The PDK used here is ASAP7 with modified .lib files: the timing, capacitance and power values were changed, while the .lef, .gds and wire RC files are unchanged. All results below are for the modified .lib, and differ from what the original PDK gives.

===== src/rtl/l2_mem_bridge_if.sv =====
`default_nettype none
// ============================================================================
// Module   : l2_mem_bridge_if
// Brief    : Command/write/read beat bus between the L2 bridge and memory.
// Revision : 1.0 - initial release
// ============================================================================
interface l2_mem_bridge_if #(
    parameter int ADDR_W = 32,
    parameter int BEAT_W = 64
);
    logic              mem_cmd_valid;
    logic              mem_cmd_ready;
    logic              mem_cmd_we;
    logic [ADDR_W-1:0] mem_cmd_addr;
    logic              mem_wvalid;
    logic              mem_wready;
    logic [BEAT_W-1:0] mem_wdata;
    logic              mem_rvalid;
    logic [BEAT_W-1:0] mem_rdata;

    modport master (
        output mem_cmd_valid, mem_cmd_we, mem_cmd_addr, mem_wvalid, mem_wdata,
        input  mem_cmd_ready, mem_wready, mem_rvalid, mem_rdata
    );

    modport slave (
        input  mem_cmd_valid, mem_cmd_we, mem_cmd_addr, mem_wvalid, mem_wdata,
        output mem_cmd_ready, mem_wready, mem_rvalid, mem_rdata
    );
endinterface
`default_nettype wire


===== src/rtl/l2_mem_bridge.sv =====
`default_nettype none
// ============================================================================
// Module   : l2_mem_bridge
// Brief    : Splits L2 line fills / write-backs into narrow memory bursts.
// Revision : 1.0 - initial release
// ============================================================================
module l2_mem_bridge #(
    parameter int LINE_W = 512,
    parameter int BEAT_W = 64,
    parameter int ADDR_W = 32
) (
    input  logic              clk,
    input  logic              rst,
    input  logic              read_L2_MEM,
    input  logic              write_L2_MEM,
    input  logic [7:0]        index_L2_MEM,
    input  logic [17:0]       tag_L2_MEM,
    input  logic [17:0]       write_tag_L2_MEM,
    input  logic [LINE_W-1:0] write_data_L2_MEM,
    output logic [LINE_W-1:0] read_data_MEM_L2,
    output logic              ready_MEM_L2,
    output logic              busy,
    l2_mem_bridge_if.master   mem
);
    localparam int BEATS = LINE_W / BEAT_W;
    localparam int CNT_W = (BEATS > 1) ? $clog2(BEATS) : 1;
    localparam int OFF_W = $clog2(LINE_W / 8);
    localparam logic [CNT_W-1:0] LAST_BEAT = CNT_W'(BEATS - 1);

    typedef enum logic [2:0] {
        S_IDLE  = 3'd0,
        S_WCMD  = 3'd1,
        S_WDATA = 3'd2,
        S_RCMD  = 3'd3,
        S_RDATA = 3'd4,
        S_DONE  = 3'd5
    } state_t;

    state_t              state_q, state_d;
    logic [CNT_W-1:0]    cnt_q, cnt_d;
    logic [7:0]          index_q;
    logic [17:0]         tag_q;
    logic [17:0]         wtag_q;
    logic [LINE_W-1:0]   wline_q;
    logic                rd_flag_q;
    logic [BEAT_W-1:0]   fill_q [BEATS];

    logic                w_latch;
    logic                w_fill_we;
    logic                w_cmd_valid;
    logic                w_cmd_we;
    logic [ADDR_W-1:0]   w_cmd_addr;
    logic                w_wvalid;
    logic [BEAT_W-1:0]   w_wdata;
    logic [ADDR_W-1:0]   w_waddr;
    logic [ADDR_W-1:0]   w_raddr;
    logic [BEAT_W-1:0]   w_wbeat [BEATS];

    assign w_waddr = ADDR_W'({wtag_q, index_q, {OFF_W{1'b0}}});
    assign w_raddr = ADDR_W'({tag_q,  index_q, {OFF_W{1'b0}}});

    // Beat 0 is the least-significant slice of the line in both directions.
    for (genvar b = 0; b < BEATS; b++) begin : g_beats
        assign w_wbeat[b] = wline_q[b*BEAT_W +: BEAT_W];
        assign read_data_MEM_L2[b*BEAT_W +: BEAT_W] = fill_q[b];
    end

    always_comb begin
        state_d      = state_q;
        cnt_d        = cnt_q;
        w_latch      = 1'b0;
        w_fill_we    = 1'b0;
        w_cmd_valid  = 1'b0;
        w_cmd_we     = 1'b0;
        w_cmd_addr   = '0;
        w_wvalid     = 1'b0;
        w_wdata      = '0;
        ready_MEM_L2 = 1'b0;
        busy         = (state_q != S_IDLE);

        case (state_q)
            S_IDLE: begin
                if (read_L2_MEM || write_L2_MEM) begin
                    w_latch = 1'b1;
                    state_d = write_L2_MEM ? S_WCMD : S_RCMD;
                end
            end
            S_WCMD: begin
                w_cmd_valid = 1'b1;
                w_cmd_we    = 1'b1;
                w_cmd_addr  = w_waddr;
                if (mem.mem_cmd_ready) begin
                    cnt_d   = '0;
                    state_d = S_WDATA;
                end
            end
            S_WDATA: begin
                w_wvalid = 1'b1;
                w_wdata  = w_wbeat[cnt_q];
                if (mem.mem_wready) begin
                    if (cnt_q == LAST_BEAT) begin
                        state_d = rd_flag_q ? S_RCMD : S_DONE;
                    end else begin
                        cnt_d = cnt_q + 1'b1;
                    end
                end
            end
            S_RCMD: begin
                w_cmd_valid = 1'b1;
                w_cmd_addr  = w_raddr;
                if (mem.mem_cmd_ready) begin
                    cnt_d   = '0;
                    state_d = S_RDATA;
                end
            end
            S_RDATA: begin
                if (mem.mem_rvalid) begin
                    w_fill_we = 1'b1;
                    if (cnt_q == LAST_BEAT) begin
                        state_d = S_DONE;
                    end else begin
                        cnt_d = cnt_q + 1'b1;
                    end
                end
            end
            S_DONE: begin
                ready_MEM_L2 = 1'b1;
                state_d      = S_IDLE;
            end
            default: state_d = S_IDLE;
        endcase
    end

    always_ff @(posedge clk or posedge rst) begin
        if (rst) begin
            state_q   <= S_IDLE;
            cnt_q     <= '0;
            index_q   <= '0;
            tag_q     <= '0;
            wtag_q    <= '0;
            wline_q   <= '0;
            rd_flag_q <= 1'b0;
            for (int b = 0; b < BEATS; b++) begin
                fill_q[b] <= '0;
            end
        end else begin
            state_q <= state_d;
            cnt_q   <= cnt_d;
            if (w_latch) begin
                index_q   <= index_L2_MEM;
                tag_q     <= tag_L2_MEM;
                wtag_q    <= write_tag_L2_MEM;
                wline_q   <= write_data_L2_MEM;
                rd_flag_q <= read_L2_MEM;
            end
            if (w_fill_we) begin
                fill_q[cnt_q] <= mem.mem_rdata;
            end
        end
    end

    assign mem.mem_cmd_valid = w_cmd_valid;
    assign mem.mem_cmd_we    = w_cmd_we;
    assign mem.mem_cmd_addr  = w_cmd_addr;
    assign mem.mem_wvalid    = w_wvalid;
    assign mem.mem_wdata     = w_wdata;
endmodule
`default_nettype wire


===== src/flat_wrapper.sv =====
// flat-port wrapper written by rule: the top's interface ports become plain ports
module l2_mem_bridge_flat 
#(
    parameter int LINE_W = 512,
    parameter int BEAT_W = 64,
    parameter int ADDR_W = 32
)
  (clk, rst, read_L2_MEM, write_L2_MEM, index_L2_MEM, tag_L2_MEM, write_tag_L2_MEM, write_data_L2_MEM, read_data_MEM_L2, ready_MEM_L2, busy, mem_mem_cmd_valid, mem_mem_cmd_we, mem_mem_cmd_addr, mem_mem_wvalid, mem_mem_wdata, mem_mem_cmd_ready, mem_mem_wready, mem_mem_rvalid, mem_mem_rdata);
  l2_mem_bridge_if #(.ADDR_W(ADDR_W), .BEAT_W(BEAT_W)) mem_i ();
  input  logic clk;
  input  logic rst;
  input  logic read_L2_MEM;
  input  logic write_L2_MEM;
  input  logic [7:0] index_L2_MEM;
  input  logic [17:0] tag_L2_MEM;
  input  logic [17:0] write_tag_L2_MEM;
  input  logic [LINE_W-1:0] write_data_L2_MEM;
  output logic [LINE_W-1:0] read_data_MEM_L2;
  output logic ready_MEM_L2;
  output logic busy;
  output wire logic [$bits(mem_i.mem_cmd_valid)-1:0] mem_mem_cmd_valid;
  output wire logic [$bits(mem_i.mem_cmd_we)-1:0] mem_mem_cmd_we;
  output wire logic [$bits(mem_i.mem_cmd_addr)-1:0] mem_mem_cmd_addr;
  output wire logic [$bits(mem_i.mem_wvalid)-1:0] mem_mem_wvalid;
  output wire logic [$bits(mem_i.mem_wdata)-1:0] mem_mem_wdata;
  input wire logic [$bits(mem_i.mem_cmd_ready)-1:0] mem_mem_cmd_ready;
  input wire logic [$bits(mem_i.mem_wready)-1:0] mem_mem_wready;
  input wire logic [$bits(mem_i.mem_rvalid)-1:0] mem_mem_rvalid;
  input wire logic [$bits(mem_i.mem_rdata)-1:0] mem_mem_rdata;
  assign mem_mem_cmd_valid = mem_i.mem_cmd_valid;
  assign mem_mem_cmd_we = mem_i.mem_cmd_we;
  assign mem_mem_cmd_addr = mem_i.mem_cmd_addr;
  assign mem_mem_wvalid = mem_i.mem_wvalid;
  assign mem_mem_wdata = mem_i.mem_wdata;
  assign mem_i.mem_cmd_ready = mem_mem_cmd_ready;
  assign mem_i.mem_wready = mem_mem_wready;
  assign mem_i.mem_rvalid = mem_mem_rvalid;
  assign mem_i.mem_rdata = mem_mem_rdata;
  l2_mem_bridge #(.LINE_W(LINE_W), .BEAT_W(BEAT_W), .ADDR_W(ADDR_W)) u_core (.clk(clk), .rst(rst), .read_L2_MEM(read_L2_MEM), .write_L2_MEM(write_L2_MEM), .index_L2_MEM(index_L2_MEM), .tag_L2_MEM(tag_L2_MEM), .write_tag_L2_MEM(write_tag_L2_MEM), .write_data_L2_MEM(write_data_L2_MEM), .read_data_MEM_L2(read_data_MEM_L2), .ready_MEM_L2(ready_MEM_L2), .busy(busy), .mem(mem_i));
endmodule

===== config.mk =====
export PLATFORM = asap7
export DESIGN_NAME = l2_mem_bridge_flat
export DESIGN_NICKNAME = d
export VERILOG_FILES = /design/src/rtl/l2_mem_bridge_if.sv /design/src/rtl/l2_mem_bridge.sv /design/src/flat_wrapper.sv
export SDC_FILE = /design/constraint.sdc
export NUM_CORES = 2
export LEC_CHECK = 0
export BC_NLDM_LIB_FILES = /design/modified/asap7sc7p5t_AO_RVT_FF_nldm_211120.lib /design/modified/asap7sc7p5t_INVBUF_RVT_FF_nldm_220122.lib /design/modified/asap7sc7p5t_OA_RVT_FF_nldm_211120.lib /design/modified/asap7sc7p5t_SIMPLE_RVT_FF_nldm_211120.lib /design/modified/asap7sc7p5t_SEQ_RVT_FF_nldm_220123.lib
export BUFFER_PORTS_ARGS = -buffer_cell BUFx2_ASAP7_75t_R
export CAP_MARGIN = 20
export CORE_AREA = 1.2 1.2 41.2 41.4
export CORNER = BC
export CTS_CLUSTER_SIZE = 40
export DETAILED_ROUTE_END_ITERATION = 12
export DIE_AREA = 0 0 42.4 42.6
export GPL_TIMING_DRIVEN = 0
export PLACE_DENSITY = 0.73
export SYNTH_ARGS = -nofsm -noshare
export SYNTH_HDL_FRONTEND = slang
export SYNTH_SLANG_ARGS = --single-unit

===== constraint.sdc =====
# times in ps, capacitances in fF
create_clock -name clk -period 3030 [get_ports clk]
set_input_delay 151.5 -clock clk [delete_from_list [all_inputs] [get_ports clk]]
set_output_delay 151.5 -clock clk [all_outputs]
set_load 1 [all_outputs]

===== asap7_excerpts/config.mk =====
# Excerpt of asap7/config.mk
# The design's config.mk overrides what is set with ?=.
export DONT_USE_CELLS          = *x1p*_ASAP7* *xp*_ASAP7*
export DONT_USE_CELLS          += SDF* ICG*
export MIN_ROUTING_LAYER       ?= M2
export MIN_CLK_ROUTING_LAYER   ?= M4
export MAX_ROUTING_LAYER       ?= M7

===== asap7_excerpts/tech.lef =====
# Excerpt of asap7/lef/asap7_tech_1x_201209.lef
LAYER M2
  TYPE ROUTING ;
  DIRECTION HORIZONTAL ;
  WIDTH 0.018 ;
  PITCH 0.045 0.036 ;
END M2
LAYER M3
  TYPE ROUTING ;
  DIRECTION VERTICAL ;
  PITCH 0.036 ;
  WIDTH 0.018 ;
END M3
LAYER M4
  TYPE ROUTING ;
  DIRECTION HORIZONTAL ;
  PITCH 0.048 ;
  WIDTH 0.024 ;
END M4
LAYER M5
  TYPE ROUTING ;
  DIRECTION VERTICAL ;
  PITCH 0.048 ;
  WIDTH 0.024 ;
END M5
LAYER M6
  TYPE ROUTING ;
  DIRECTION HORIZONTAL ;
  PITCH 0.064 ;
  WIDTH 0.032 ;
END M6
LAYER M7
  TYPE ROUTING ;
  DIRECTION VERTICAL ;
  PITCH 0.064 ;
  WIDTH 0.032 ;
  TYPE ROUTING ;
  DIRECTION VERTICAL ;
END M7
# Excerpt of asap7/lef/asap7sc7p5t_28_R_1x_220121a.lef
SITE asap7sc7p5t
  CLASS CORE ;
  SIZE 0.054 BY 0.270 ;
END asap7sc7p5t

===== asap7_excerpts/setRC.tcl =====
# Excerpt of asap7/setRC.tcl
# Resistance in kohm and capacitance in fF, per um of wire. Final timing uses extracted values instead.
set_layer_rc -layer M2 -resistance 4.62311E-02 -capacitance 1.84542E-01
set_layer_rc -layer M3 -resistance 3.63251E-02 -capacitance 1.53955E-01
set_layer_rc -layer M4 -resistance 2.03083E-02 -capacitance 1.89434E-01
set_layer_rc -layer M5 -resistance 1.93005E-02 -capacitance 1.71593E-01
set_layer_rc -layer M6 -resistance 1.18619E-02 -capacitance 1.76146E-01
set_layer_rc -layer M7 -resistance 1.25311E-02 -capacitance 1.47030E-01
set_wire_rc -signal -resistance 3.23151E-02 -capacitance 1.73323E-01
set_wire_rc -clock -resistance 5.13971E-02 -capacitance 1.44549E-01

===== asap7_excerpts/modified/cells.lib =====
/* modified .lib (not the original values) */
/* An excerpt, not the whole library; the values are the modified ones that the flow read. It holds,
   for a selection of cell families, the type with the most instances after synthesis. Some cells of
   the worst setup path after synthesis are included. Some of that path's arcs have their delay
   table, with only the index points near the path's slews and loads. Where several tables fit an
   arc's edges, the slowest sets its delay; tables that set no delay on this path are left out.
   Further tables are examples, with their first few index points only. All files have the units and
   conditions of the first. Everything else is left out. */
/* /design/modified/asap7sc7p5t_AO_RVT_FF_nldm_211120.lib (modified) */
library (asap7sc7p5t_AO_RVT_FF_nldm_211120) {
  delay_model : table_lookup;
  capacitive_load_unit (1,ff);
  leakage_power_unit : "1pW";
  time_unit : "1ps";
  voltage_unit : "1V";
  input_threshold_pct_fall : 50;
  input_threshold_pct_rise : 50;
  nom_voltage : 0.77;
  output_threshold_pct_fall : 50;
  output_threshold_pct_rise : 50;
  slew_lower_threshold_pct_fall : 10;
  slew_lower_threshold_pct_rise : 10;
  slew_upper_threshold_pct_fall : 90;
  slew_upper_threshold_pct_rise : 90;
  lu_table_template (delay_template_7x7_x1) {
    variable_1 : input_net_transition;
    variable_2 : total_output_net_capacitance;
  }
  cell (AO21x1_ASAP7_75t_R) {
    area : 0.08748;
    leakage_power () {
      value : 133.685;
    }
    pin (Y) {
      direction : output;
      function : "(A1 * A2) + (B)";
      timing () {
        related_pin : "A1";
        timing_sense : positive_unate;
        timing_type : combinational;
        cell_rise (delay_template_7x7_x1) {
          index_1 ("5, 10");
          index_2 ("0.72, 1.44");
          values ( \
            "12.0594, 14.2841", \
            "12.9181, 15.1464" \
          );
        }
      }
    }
    pin (A1) {
      direction : input;
      capacitance : 0.471206;
    }
    pin (A2) {
      direction : input;
      capacitance : 0.481971;
    }
    pin (B) {
      direction : input;
      capacitance : 0.482192;
    }
  }
}
/* /design/modified/asap7sc7p5t_INVBUF_RVT_FF_nldm_220122.lib (modified) */
library (asap7sc7p5t_INVBUF_RVT_FF_nldm_211120) {
  lu_table_template (delay_template_7x7_x1) {
    variable_1 : input_net_transition;
    variable_2 : total_output_net_capacitance;
  }
  cell (BUFx2_ASAP7_75t_R) {
    area : 0.0729;
    leakage_power () {
      value : 109.593;
    }
    pin (Y) {
      direction : output;
      function : "A";
      timing () {
        related_pin : "A";
        timing_sense : positive_unate;
        timing_type : combinational;
        cell_fall (delay_template_7x7_x1) {
          index_1 ("5, 10");
          index_2 ("1.44, 2.88");
          values ( \
            "10.85, 12.6405", \
            "12.1767, 13.9685" \
          );
        }
      }
    }
    pin (A) {
      direction : input;
      capacitance : 0.502027;
    }
  }
  cell (INVx1_ASAP7_75t_R) {
    area : 0.04374;
    leakage_power () {
      value : 40.4441;
    }
    pin (Y) {
      direction : output;
      function : "!A";
      timing () {
        related_pin : "A";
        timing_sense : negative_unate;
        timing_type : combinational;
        cell_fall (delay_template_7x7_x1) {
          index_1 ("10, 20, 40, 80");
          index_2 ("2.88, 5.76");
          values ( \
            "11.7108, 18.5138", \
            "14.7897, 21.8867", \
            "19.2551, 28.0674", \
            "24.7416, 36.6957" \
          );
        }
      }
    }
    pin (A) {
      direction : input;
      capacitance : 0.64953;
    }
  }
}
/* /design/modified/asap7sc7p5t_OA_RVT_FF_nldm_211120.lib (modified) */
library (asap7sc7p5t_OA_RVT_FF_nldm_211120) {
  lu_table_template (delay_template_7x7_x1) {
    variable_1 : input_net_transition;
    variable_2 : total_output_net_capacitance;
  }
  power_lut_template (power_template_7x7_x1) {
    variable_1 : input_transition_time;
    variable_2 : total_output_net_capacitance;
  }
  cell (OA211x2_ASAP7_75t_R) {
    area : 0.11664;
    pin (Y) {
      direction : output;
      function : "(A1 * B * C) + (A2 * B * C)";
      timing () {
        related_pin : "B";
        timing_sense : positive_unate;
        timing_type : combinational;
        when : "(A1 * A2 * C)";
        cell_fall (delay_template_7x7_x1) {
          index_1 ("5, 10, 20");
          index_2 ("1.44, 2.88");
          values ( \
            "20.7124, 23.0443", \
            "21.9951, 24.3244", \
            "24.5286, 26.8611" \
          );
        }
      }
    }
    pin (A1) {
      direction : input;
      capacitance : 0.427521;
    }
    pin (A2) {
      direction : input;
      capacitance : 0.450631;
    }
    pin (B) {
      direction : input;
      capacitance : 0.345243;
    }
    pin (C) {
      direction : input;
      capacitance : 0.353336;
    }
  }
  cell (OA21x2_ASAP7_75t_R) {
    area : 0.10206;
    leakage_power () {
      value : 126.681;
    }
    pin (Y) {
      direction : output;
      function : "(A1 * B) + (A2 * B)";
      internal_power () {
        related_pin : "B";
        when : "(!A1 * A2)";
        rise_power (power_template_7x7_x1) {
          index_1 ("5, 10");
          index_2 ("1.44, 2.88, 5.76");
          values ( \
            "0.39798, 0.416398, 0.436921", \
            "0.387166, 0.404361, 0.425975" \
          );
        }
      }
    }
    pin (A1) {
      direction : input;
      capacitance : 0.488502;
    }
    pin (A2) {
      direction : input;
      capacitance : 0.512307;
    }
    pin (B) {
      direction : input;
      capacitance : 0.502694;
    }
  }
}
/* /design/modified/asap7sc7p5t_SIMPLE_RVT_FF_nldm_211120.lib (modified) */
library (asap7sc7p5t_SIMPLE_RVT_FF_nldm_250407) {
  lu_table_template (delay_template_7x7) {
    variable_1 : input_net_transition;
    variable_2 : total_output_net_capacitance;
  }
  power_lut_template (power_template_7x7) {
    variable_1 : input_transition_time;
    variable_2 : total_output_net_capacitance;
  }
  cell (AND3x1_ASAP7_75t_R) {
    area : 0.08748;
    cell_leakage_power : 115.423;
    leakage_power () {
      value : 115.423;
    }
    pin (Y) {
      direction : output;
      function : "(A * B * C)";
      timing () {
        related_pin : "A";
        timing_sense : positive_unate;
        timing_type : combinational;
        cell_rise (delay_template_7x7) {
          index_1 ("5, 10, 20");
          index_2 ("0.72, 1.44, 2.88");
          values ( \
            "18.4396, 21.4365, 26.5538", \
            "19.9096, 22.8898, 27.9993", \
            "22.8236, 25.8195, 30.945" \
          );
        }
      }
    }
    pin (A) {
      direction : input;
      capacitance : 0.58799;
    }
    pin (B) {
      direction : input;
      capacitance : 0.551202;
    }
    pin (C) {
      direction : input;
      capacitance : 0.580875;
    }
  }
  cell (NAND2x1_ASAP7_75t_R) {
    area : 0.08748;
    cell_leakage_power : 116.106;
    leakage_power () {
      value : 116.106;
    }
    pin (Y) {
      direction : output;
      function : "(!A) + (!B)";
      internal_power () {
        related_pin : "B";
        rise_power (power_template_7x7) {
          index_1 ("5, 10");
          index_2 ("0.72, 1.44, 2.88");
          values ( \
            "0.279711, 0.305815, 0.329699", \
            "0.255113, 0.277761, 0.304103" \
          );
        }
      }
    }
    pin (A) {
      direction : input;
      capacitance : 0.852394;
    }
    pin (B) {
      direction : input;
      capacitance : 0.853634;
    }
  }
  cell (NAND2x2_ASAP7_75t_R) {
    area : 0.1458;
    pin (Y) {
      direction : output;
      function : "(!A) + (!B)";
      timing () {
        related_pin : "B";
        timing_sense : negative_unate;
        timing_type : combinational;
        cell_rise (delay_template_7x7) {
          index_1 ("20, 40");
          index_2 ("2.88, 5.76, 11.52");
          values ( \
            "16.0764, 21.5983, 31.2852", \
            "21.2077, 28.4559, 39.8096" \
          );
        }
      }
    }
    pin (A) {
      direction : input;
      capacitance : 1.65828;
    }
    pin (B) {
      direction : input;
      capacitance : 1.75519;
    }
  }
  cell (NOR2x1_ASAP7_75t_R) {
    area : 0.08748;
    cell_leakage_power : 50.4602;
    leakage_power () {
      value : 50.4602;
    }
    pin (Y) {
      direction : output;
      function : "(!A * !B)";
      timing () {
        related_pin : "A";
        timing_sense : negative_unate;
        timing_type : combinational;
        cell_rise (delay_template_7x7) {
          index_1 ("5, 10");
          index_2 ("0.72, 1.44, 2.88");
          values ( \
            "7.13901, 9.12662, 13.0141", \
            "8.42133, 10.4724, 14.3794" \
          );
        }
      }
    }
    pin (A) {
      direction : input;
      capacitance : 0.936918;
    }
    pin (B) {
      direction : input;
      capacitance : 0.949603;
    }
  }
  cell (OR3x1_ASAP7_75t_R) {
    area : 0.08748;
    cell_leakage_power : 133.964;
    leakage_power () {
      value : 133.964;
    }
    pin (Y) {
      direction : output;
      function : "(A) + (B) + (C)";
      timing () {
        related_pin : "A";
        timing_sense : positive_unate;
        timing_type : combinational;
        cell_rise (delay_template_7x7) {
          index_1 ("5, 10");
          index_2 ("0.72, 1.44, 2.88");
          values ( \
            "6.89002, 8.32561, 11.0164", \
            "7.86062, 9.29803, 11.994" \
          );
        }
      }
    }
    pin (A) {
      direction : input;
      capacitance : 0.457587;
    }
    pin (B) {
      direction : input;
      capacitance : 0.429231;
    }
    pin (C) {
      direction : input;
      capacitance : 0.452388;
    }
  }
  cell (TIEHIx1_ASAP7_75t_R) {
    area : 0.04374;
    cell_leakage_power : 1.47024;
    leakage_power () {
      value : 1.47024;
    }
    pin (H) {
      direction : output;
      function : "1";
    }
  }
  cell (XOR2x2_ASAP7_75t_R) {
    area : 0.16038;
    cell_leakage_power : 181.378;
    leakage_power () {
      value : 181.378;
    }
    pin (Y) {
      direction : output;
      function : "(A * !B) + (!A * B)";
      timing () {
        related_pin : "A";
        timing_sense : non_unate;
        timing_type : combinational;
        cell_rise (delay_template_7x7) {
          index_1 ("5, 10, 20");
          index_2 ("1.44, 2.88, 5.76");
          values ( \
            "19.7156, 21.9221, 25.6782", \
            "20.9679, 23.178, 26.9333", \
            "23.1459, 25.3578, 29.1156" \
          );
        }
      }
    }
    pin (A) {
      direction : input;
      capacitance : 1.03566;
    }
    pin (B) {
      direction : input;
      capacitance : 1.12501;
    }
  }
}
/* /design/modified/asap7sc7p5t_SEQ_RVT_FF_nldm_220123.lib (modified) */
library (asap7sc7p5t_SEQ_RVT_FF_nldm_220123) {
  lu_table_template (delay_template_7x7) {
    variable_1 : input_net_transition;
    variable_2 : total_output_net_capacitance;
  }
  power_lut_template (passive_power_template_7x1) {
    variable_1 : input_transition_time;
  }
  cell (DFFASRHQNx1_ASAP7_75t_R) {
    area : 0.37908;
    leakage_power () {
      value : 165.884;
    }
    pin (QN) {
      direction : output;
      function : "IQN";
      timing () {
        related_pin : "CLK";
        timing_sense : non_unate;
        timing_type : rising_edge;
        cell_rise (delay_template_7x7) {
          index_1 ("5, 10, 20");
          index_2 ("0.72, 1.44");
          values ( \
            "26.5996, 29.1426", \
            "27.6905, 30.2407", \
            "29.6401, 32.1906" \
          );
        }
      }
    }
    pin (CLK) {
      direction : input;
      capacitance : 0.523278;
      internal_power () {
        when : "(!D * !RESETN * !SETN * !QN)";
        rise_power (passive_power_template_7x1) {
          index_1 ("5, 10, 20");
          values ( \
            "0.578685, 0.570312, 0.562202" \
          );
        }
      }
    }
    pin (D) {
      direction : input;
      capacitance : 0.648366;
    }
    pin (RESETN) {
      direction : input;
      capacitance : 0.835025;
    }
    pin (SETN) {
      direction : input;
      capacitance : 1.21104;
    }
    ff (IQN,IQNN) {
      clear : "!SETN";
      clocked_on : "CLK";
      next_state : "!D";
      preset : "!RESETN";
    }
  }
}

The following results are with the modified .lib, not the original.
Yosys cells after proc, flatten, opt, wreduce, memory -nomap -nowiden
Cells that the tools add are included.
{ "classes": {"n_bitwise": 1, "mux": 31, "n_addsub": 1, "order_cmp": 2, "n_eq_ne": 14, "reduce_logical": 8} }
{ "op_table": {"columns": ["op", "n"], "rows": [
  ["$bwmux 512", 1],
  ["$mux 64", 4],
  ["$bmux 64 s3", 1],
  ["$demux 64 s3", 1],
  ["$pmux 32 s2", 1],
  ["$mux 3", 12],
  ["$pmux 3 s5", 1],
  ["$eq 3x3->1 const B", 3],
  ["$pmux 3 s3", 1],
  ["$mux 1", 8],
  ["$ne 2x1->1 const B", 4],
  ["$ne 2x2->1 const B", 4],
  ["$reduce_and 7->1", 1],
  ["$eq 3x2->1 const B", 2],
  ["$reduce_bool 3->1", 2],
  ["$ge 4x4->1 const B", 1],
  ["$lt 4x1->1 const B", 1],
  ["$not 3->4", 1],
  ["$reduce_and 4->1", 1],
  ["$add 3x1->3 const B", 1],
  ["$eq 3x1->1 const B", 1],
  ["$logic_not 3->1", 1],
  ["$mux 2", 1],
  ["$reduce_or 2->1", 1],
  ["2 further kinds", 2]
]} }
{ "totals": {"out_inout_bits": 613, "in_bits": 627, "wordCells": 72, "register_bits": 1075} }

Longest topological paths before layout
{ "depth": {"word_depth": 6, "ltp_mapped": 8, "mapped_depth_nobuf": 4} }

Least setup slack after synthesis
OpenSTA, ideal clock, no wires.
{ "synth_timing": {"path_type": "reg2out", "startpoint": "register u_core.state_q[0]", "endpoint": "output mem_mem_cmd_addr[22]", "stages_incl_launch_ff": 7, "arrival_time_ps": 145.3, "setup_slack_ps": 2733.2, "n_path_buf": 2, "t_required_ps": 2878.5, "path_cell_list": "DFFASRHQNx1 INVx1 NAND2x2 INVx1 BUFx3 OA211x2 BUFx2"} }
{ "synth_between": {"elab_chain_len": 2, "elab_cells_between_ends": 3, "cone_classes": "eq/ne: 2; mux: 1"} }
{ "synth_lines": {"columns": ["item", "line_no", "rtl"], "rows": [
  ["start, declared", "l2_mem_bridge.sv:39", "state_t state_q, state_d;"],
  ["start signal, assigned", "l2_mem_bridge.sv:147", "state_q <= state_d;"],
  ["$eq 3x2->1 or $eq 3x1->1 (tied branches)", "l2_mem_bridge.sv:81", "case (state_q)"],
  ["$pmux 32 s2 *", "l2_mem_bridge.sv:81", null],
  ["end, declared", "flat_wrapper.sv:23", "output wire logic [$bits(mem_i.mem_cmd_addr)-1:0] mem_mem_cmd_addr;"]
]} }
Every way passes the cells marked *; elsewhere a longest branch is shown, timed or not.

Worst setup path after layout
{ "layout_timing": {"startpoint": "register u_core.cnt_q[1]", "endpoint": "output mem_mem_wdata[44]"} }
{ "layout_between": {"elab_chain_len": 5} }
{ "layout_lines": {"columns": ["item", "line_no", "rtl"], "rows": [
  ["start, declared", "l2_mem_bridge.sv:40", "logic [CNT_W-1:0] cnt_q, cnt_d;"],
  ["start signal, assigned", "l2_mem_bridge.sv:148", "cnt_q <= cnt_d;"],
  ["$not 3->4 (implied by the code)", "l2_mem_bridge.sv:99", "w_wdata = w_wbeat[cnt_q];"],
  ["$bmux 64 s3", "l2_mem_bridge.sv:99", null],
  ["$mux 64 (implied by the code) (2 in series)", "l2_mem_bridge.sv:99", null],
  ["$mux 64", "l2_mem_bridge.sv:81", null],
  ["end, declared", "flat_wrapper.sv:25", "output wire logic [$bits(mem_i.mem_wdata)-1:0] mem_mem_wdata;"]
]} }
Every way passes these cells. The select of a mux whose other input is x is not followed.

Use of the excerpt's cells after synthesis
{ "synth_cells_by_type": {"columns": ["cell_type", "n", "total_area_um2"], "rows": [
  ["DFFASRHQNx1", 1075, 407.511],
  ["OA21x2", 1069, 109.102],
  ["NAND2x1", 903, 78.994],
  ["INVx1", 671, 29.350],
  ["BUFx2", 367, 26.754],
  ["AO21x1", 257, 22.482],
  ["AND3x1", 135, 11.810],
  ["OR3x1", 133, 11.635],
  ["OA211x2", 84, 9.798],
  ["NOR2x1", 77, 6.736],
  ["XOR2x2", 1, 0.160],
  ["NAND2x2", 1, 0.146],
  ["TIEHIx1", 1, 0.044],
  ["other types (19)", 317, 34.117],
  ["all cells", 5091, 748.639]
]} }

Slew, load and delay along the worst setup path after synthesis
OpenSTA, ideal clock, no wires.
{ "synth_launch": {"path_type": "reg2out", "launch_clk_at_ps": 0.0} }
{ "synth_arcs": {"columns": ["cell_type", "pins", "edge_in_out", "input_transition_ps", "fanout", "load_cap_fF", "cell_delay_ps", "out_arrival_ps"], "rows": [
  ["DFFASRHQNx1", "CLK to QN", "rise to rise", 0.0, 2, 1.25, 27.4, 27.4],
  ["INVx1", "A to Y", "rise to fall", 12.3, 8, 5.06, 17.6, 45.0],
  ["NAND2x2", "B to Y", "fall to rise", 27.5, 10, 9.10, 30.1, 75.2],
  ["INVx1", "A to Y", "rise to fall", 41.2, 10, 3.66, 21.8, 97.0],
  ["BUFx3", "A to Y", "fall to fall", 27.5, 10, 4.06, 17.3, 114.3],
  ["OA211x2", "B to Y", "fall to fall", 8.7, 1, 0.50, 20.1, 134.4],
  ["BUFx2", "A to Y", "fall to fall", 7.2, 1, 1.00, 10.9, 145.3]
]} }
{ "synth_capture": {"arrival_time_ps": 145.3, "t_required_ps": 2878.5, "setup_slack_ps": 2733.2} }

The following results are with the modified .lib, not the original.
==> metrics.md <==
| Metric | Value |
|---|---|
| Crit Path Max Fanout | `10` |
| Flops & latches, synth | `1,075` |
| Post-DP HPWL | `21.9 mm` |
| Combinational power share | `44.8%` |
| Avg WL per Cell | `3.49 um` |
| Post-synth top cells | `DFFASRHQNx1, OA21x2, NAND2x1, INVx1, BUFx2` |
| Reg2reg setup slack | `2808 ps` |
| Core Region | `1590 sq um` |
| Row cnt | `148` |
| Placer Congestion | `0.649` |
| Skew final | `6.39 ps` |
| RSZ-0062 raised after global routing | `false` |
| Setup TNS | `0 ps` |
| WL M3 | `13.3 mm` |
| Endpoints failing setup | `0` |
| Period utilization | `14.1%` |
| IO Pins | `1,240` |
| Reg power frac | `43.1%` |
| Cts hold-fix bufs | `0` |
| Fin. max-slew vios | `0` |
| Fraction of registers with async set/reset | `100%` |
| LEAKAGE | `590 nW` |
| Ys flop type | `DFFASRHQNx1` |
| Setup Crit Path Kind | `flip-flop to output port` |
| Synth top area share | `54.4%` |
| Port Buffers | `1,233` |
| Hold Path End | `u_core.wline_q[392]$_DFFE_PP0P_` |
| WP data arrival | `275 ps` |
| Run status | `complete, no violations` |
| Ant. Diodes | `0` |
| Launch point of the worst path | `u_core.cnt_q[1]$_DFFE_PP0P_` |
| Final min period | `427 ps` |
| Routed Antenna Nets | `0` |
| DIE HEIGHT | `42.6 um` |
| CP max-delay cell | `DFFASRHQNx1` |
| R2R Path End | `u_core.read_data_MEM_L2[118]$_DFFE_PP0P_` |
| Clock latency at the later pin of the worst-skew pair | `67 ps` |
| Routed wl M4 | `4.97 mm` |
| Final hold vios | `0` |
| Crit path buffers/inverters | `4` |
| Layout Cells excl Fill | `7,908` |
| Crit start category | `flip-flop` |
| Seq/Total Area, Yosys | `54.4%` |
| Area leader, netlist | `DFFASRHQNx1` |
| # Max-Cap Violations | `0` |
| Nets | `8,116` |
| Routed wire length | `27.6 mm` |
| Post-Synthesis Cell Area | `749 sq um` |
| Clk pwr share | `12.1%` |
| Worst vdd ir | `1120 uV` |
| Worst slew pin tran | `142 ps` |
| Util after Layout | `58.3%` |
| Grt ovf | `0` |
| Reg2Reg Depth | `6` |
| Int Pwr | `0.00288 W` |
| Initial Utilization | `46.9%` |
| Post-CTS Setup Bufs | `0` |
| Post-cts sizing count | `0` |
| Die Area | `1810 sq um` |
| Htree depth | `2` |
| Pre-antenna DRT Iters | `4` |
| Syn Inst Count | `5,091` |
| Switch share | `25.5%` |
| DR vias | `61,500` |
| CP most frequent cell | `BUFx2` |
| CTS buffer count | `61` |
| Top-count cell post-synth | `DFFASRHQNx1` |
| CP required | `2879 ps` |
| P_sw | `0.000987 W` |
| M2 WL | `7.68 mm` |
| Hold Path Depth | `2` |
| Clock buffer depth | `3` |
| CTS tree | `done` |
| Crit end category | `output port` |
| Clock-pin slew on the worst setup and hold paths | `12 ps` |
| Mapped Avg Cell Area | `0.147 sq um` |
| Max-slew headroom at the worst pin | `55.6%` |
| GRT Total Usage | `17.6%` |
| Synth top area cells | `DFFASRHQNx1, OA21x2, NAND2x1` |
| Area Growth Syn to Fin | `24.3%` |
| Number of global-route vias before repair | `52,017` |
| DR iter-0 viols | `1,662` |
| Share of cells above drive strength 1 | `40.5%` |
| Min-delay src | `u_core.wline_q[392]$_DFFE_PP0P_` |
| Crit-path cells | `BUFx3 -> NAND2x1 -> BUFx2 -> BUFx2 -> NOR2x1 -> OR4x1 -> AND3x1 -> BUFx2` |
| Vias per Instance | `7.78` |
| Delay-heaviest family, CP | `buffers and inverters` |
| DRC violations left | `0` |
| Power per cell area | `4150 nW/um^2` |
| Fmax | `2340 MHz` |
| Worst r2r src | `u_core.cnt_q[1]$_DFFE_PP0P_` |
| Yosys cell types | `32` |
| Root Driver | `BUFx8` |
| Cell count after placement | `7,797` |
| First-pass GRT wire length | `37.3 mm` |
| HP Class | `flip-flop to flip-flop` |
| Die Width | `42.4 um` |
| YS warnings | `1` |
| Max incr delay on CP | `37 ps` |
| Largest net degree at the start of global routing | `59` |
| # fillers | `8,460` |
| Clock Sinks | `1,075` |
## routing by layer
layer	global-route usage (%)	vias to the layer above	part of all wire [%]
M6	0	6	0.036
M3	36.5	6358	48
M5	5.47	30	5.7
M2	35.5	34008	28
M7	0.0735	-	0.047
M1	-	20046	-
M4	9.21	1052	18
## power by group through the flow
stage / logic [W] / registers, W / clock network, W
floorplan: 0.00131 / 0.00179 / 0
global placement: 0.00170 / 0.00185 / 0
detailed placement: 0.00172 / 0.00168 / 0
CTS: 0.00172 / 0.00166 / 0.000466
global route: 0.00177 / 0.00167 / 0.000482
finish: 0.00173 / 0.00166 / 0.000468
## cells by family (layout without fill, tap and decap cells)
| group | Yosys count | in the layout | synth area share [%] |
|---|---|---|---|
| buffers and inverters | 1064 | 2431 | 7.89 |
| other | 2 | 1081 | 0.0117 |
| AND/OR/NAND/NOR | 1463 | 1463 | 17.3 |
| flip-flops | 1075 | 1075 | 54.4 |
| XOR/XNOR | 1 | 1 | 0.0214 |
| AO/OA/AOI/OAI | 1486 | 1486 | 20.4 |
## worst max-delay path by stage
stage	to	slack (ps)	cells after the start
3_5_place_dp	u_core.wline_q[199]$_DFFE_PP0P_	2674	7
3_3_place_gp	u_core.read_data_MEM_L2[74]$_DFFE_PP0P_	-76	2
2_1_floorplan	u_core.cnt_q[0]$_DFFE_PP0P_	596	1
5_1_grt	mem_mem_wdata[45]	2593	8
6_report	mem_mem_wdata[44]	2603	8
4_1_cts	mem_mem_wdata[45]	2603	8
## placed cells by master, fill, tap and decap left out, types with 2 or more instances in the layout
| cell type | instances |
|---|---|
| BUFx2 | 1600 |
| DFFASRHQNx1 | 1075 |
| TIEHIx1 | 1075 |
| OA21x2 | 1069 |
| NAND2x1 | 903 |
| INVx1 | 670 |
| AO21x1 | 257 |
| AND3x1 | 135 |
| OR3x1 | 133 |
| AND2x2 | 132 |
| OA211x2 | 84 |
| BUFx16f | 84 |
| NOR2x1 | 77 |
| OR4x1 | 69 |
| AOI22x1 | 66 |
| BUFx3 | 15 |
| BUFx4 | 14 |
| BUFx4f | 13 |
| INVx3 | 11 |
| BUFx6f | 8 |
| AND4x1 | 6 |
| TIELOx1 | 6 |
| BUFx8 | 5 |
| OR5x1 | 4 |
| INVx5 | 4 |
| OAI21x1 | 3 |
| AO32x1 | 2 |
| OAI22x1 | 2 |
| CKINVDCx6p67 | 2 |
| CKINVDCx14 | 2 |
## worst reg2reg max path, stage by stage (launching register included)
cell and delay [ps]:
DFFASRHQNx1 37, BUFx3 20, BUFx3 22, AND2x2 24, NAND2x1 51, BUFx2 34, OA21x2 21
## sequential cells by signal (all words and copies together), names as in the netlist
| name | flops |
|---|---|
| u_core.read_data_MEM_L2 | 512 |
| u_core.state_q | 3 |
| u_core.rd_flag_q | 1 |
| u_core.wline_q | 512 |
| u_core.index_q | 8 |
| u_core.tag_q | 18 |
| u_core.cnt_q | 3 |
| u_core.wtag_q | 18 |
## final cells by class
class                   count  area [sq um]  area share, %
plain buffers             393          29.7           3.20
clock buffers              91          23.2           2.49
clock inverters            20          3.32          0.357
inverters                 671          29.4           3.16
multi-input cells        2950           282           30.3
flip-flops and latches   1075           408           43.8
well taps                 371          10.8           1.16
tie cells                1081          47.3           5.08
repair buffers           1256          97.3           10.5
## stage by stage
| step | power (W) | setup WS (ps) | hold slack, ps | cell area (sq um) |
|---|---|---|---|---|
| 3_3_place_gp | 0.00356 | -75.6 | 36.3 | 897 |
| 5_1_grt | 0.00393 | 2593 | 37.5 | 930 |
| 6_report | 0.00387 | 2603 | 37.0 | 930 |
| 4_1_cts | 0.00385 | 2603 | 37.0 | 930 |
| 3_5_place_dp | 0.00340 | 2674 | 36.6 | 904 |
| 2_1_floorplan | 0.00311 | 596 | 35.7 | 796 |
Note: power is estimated with default switching activity, not from simulation.
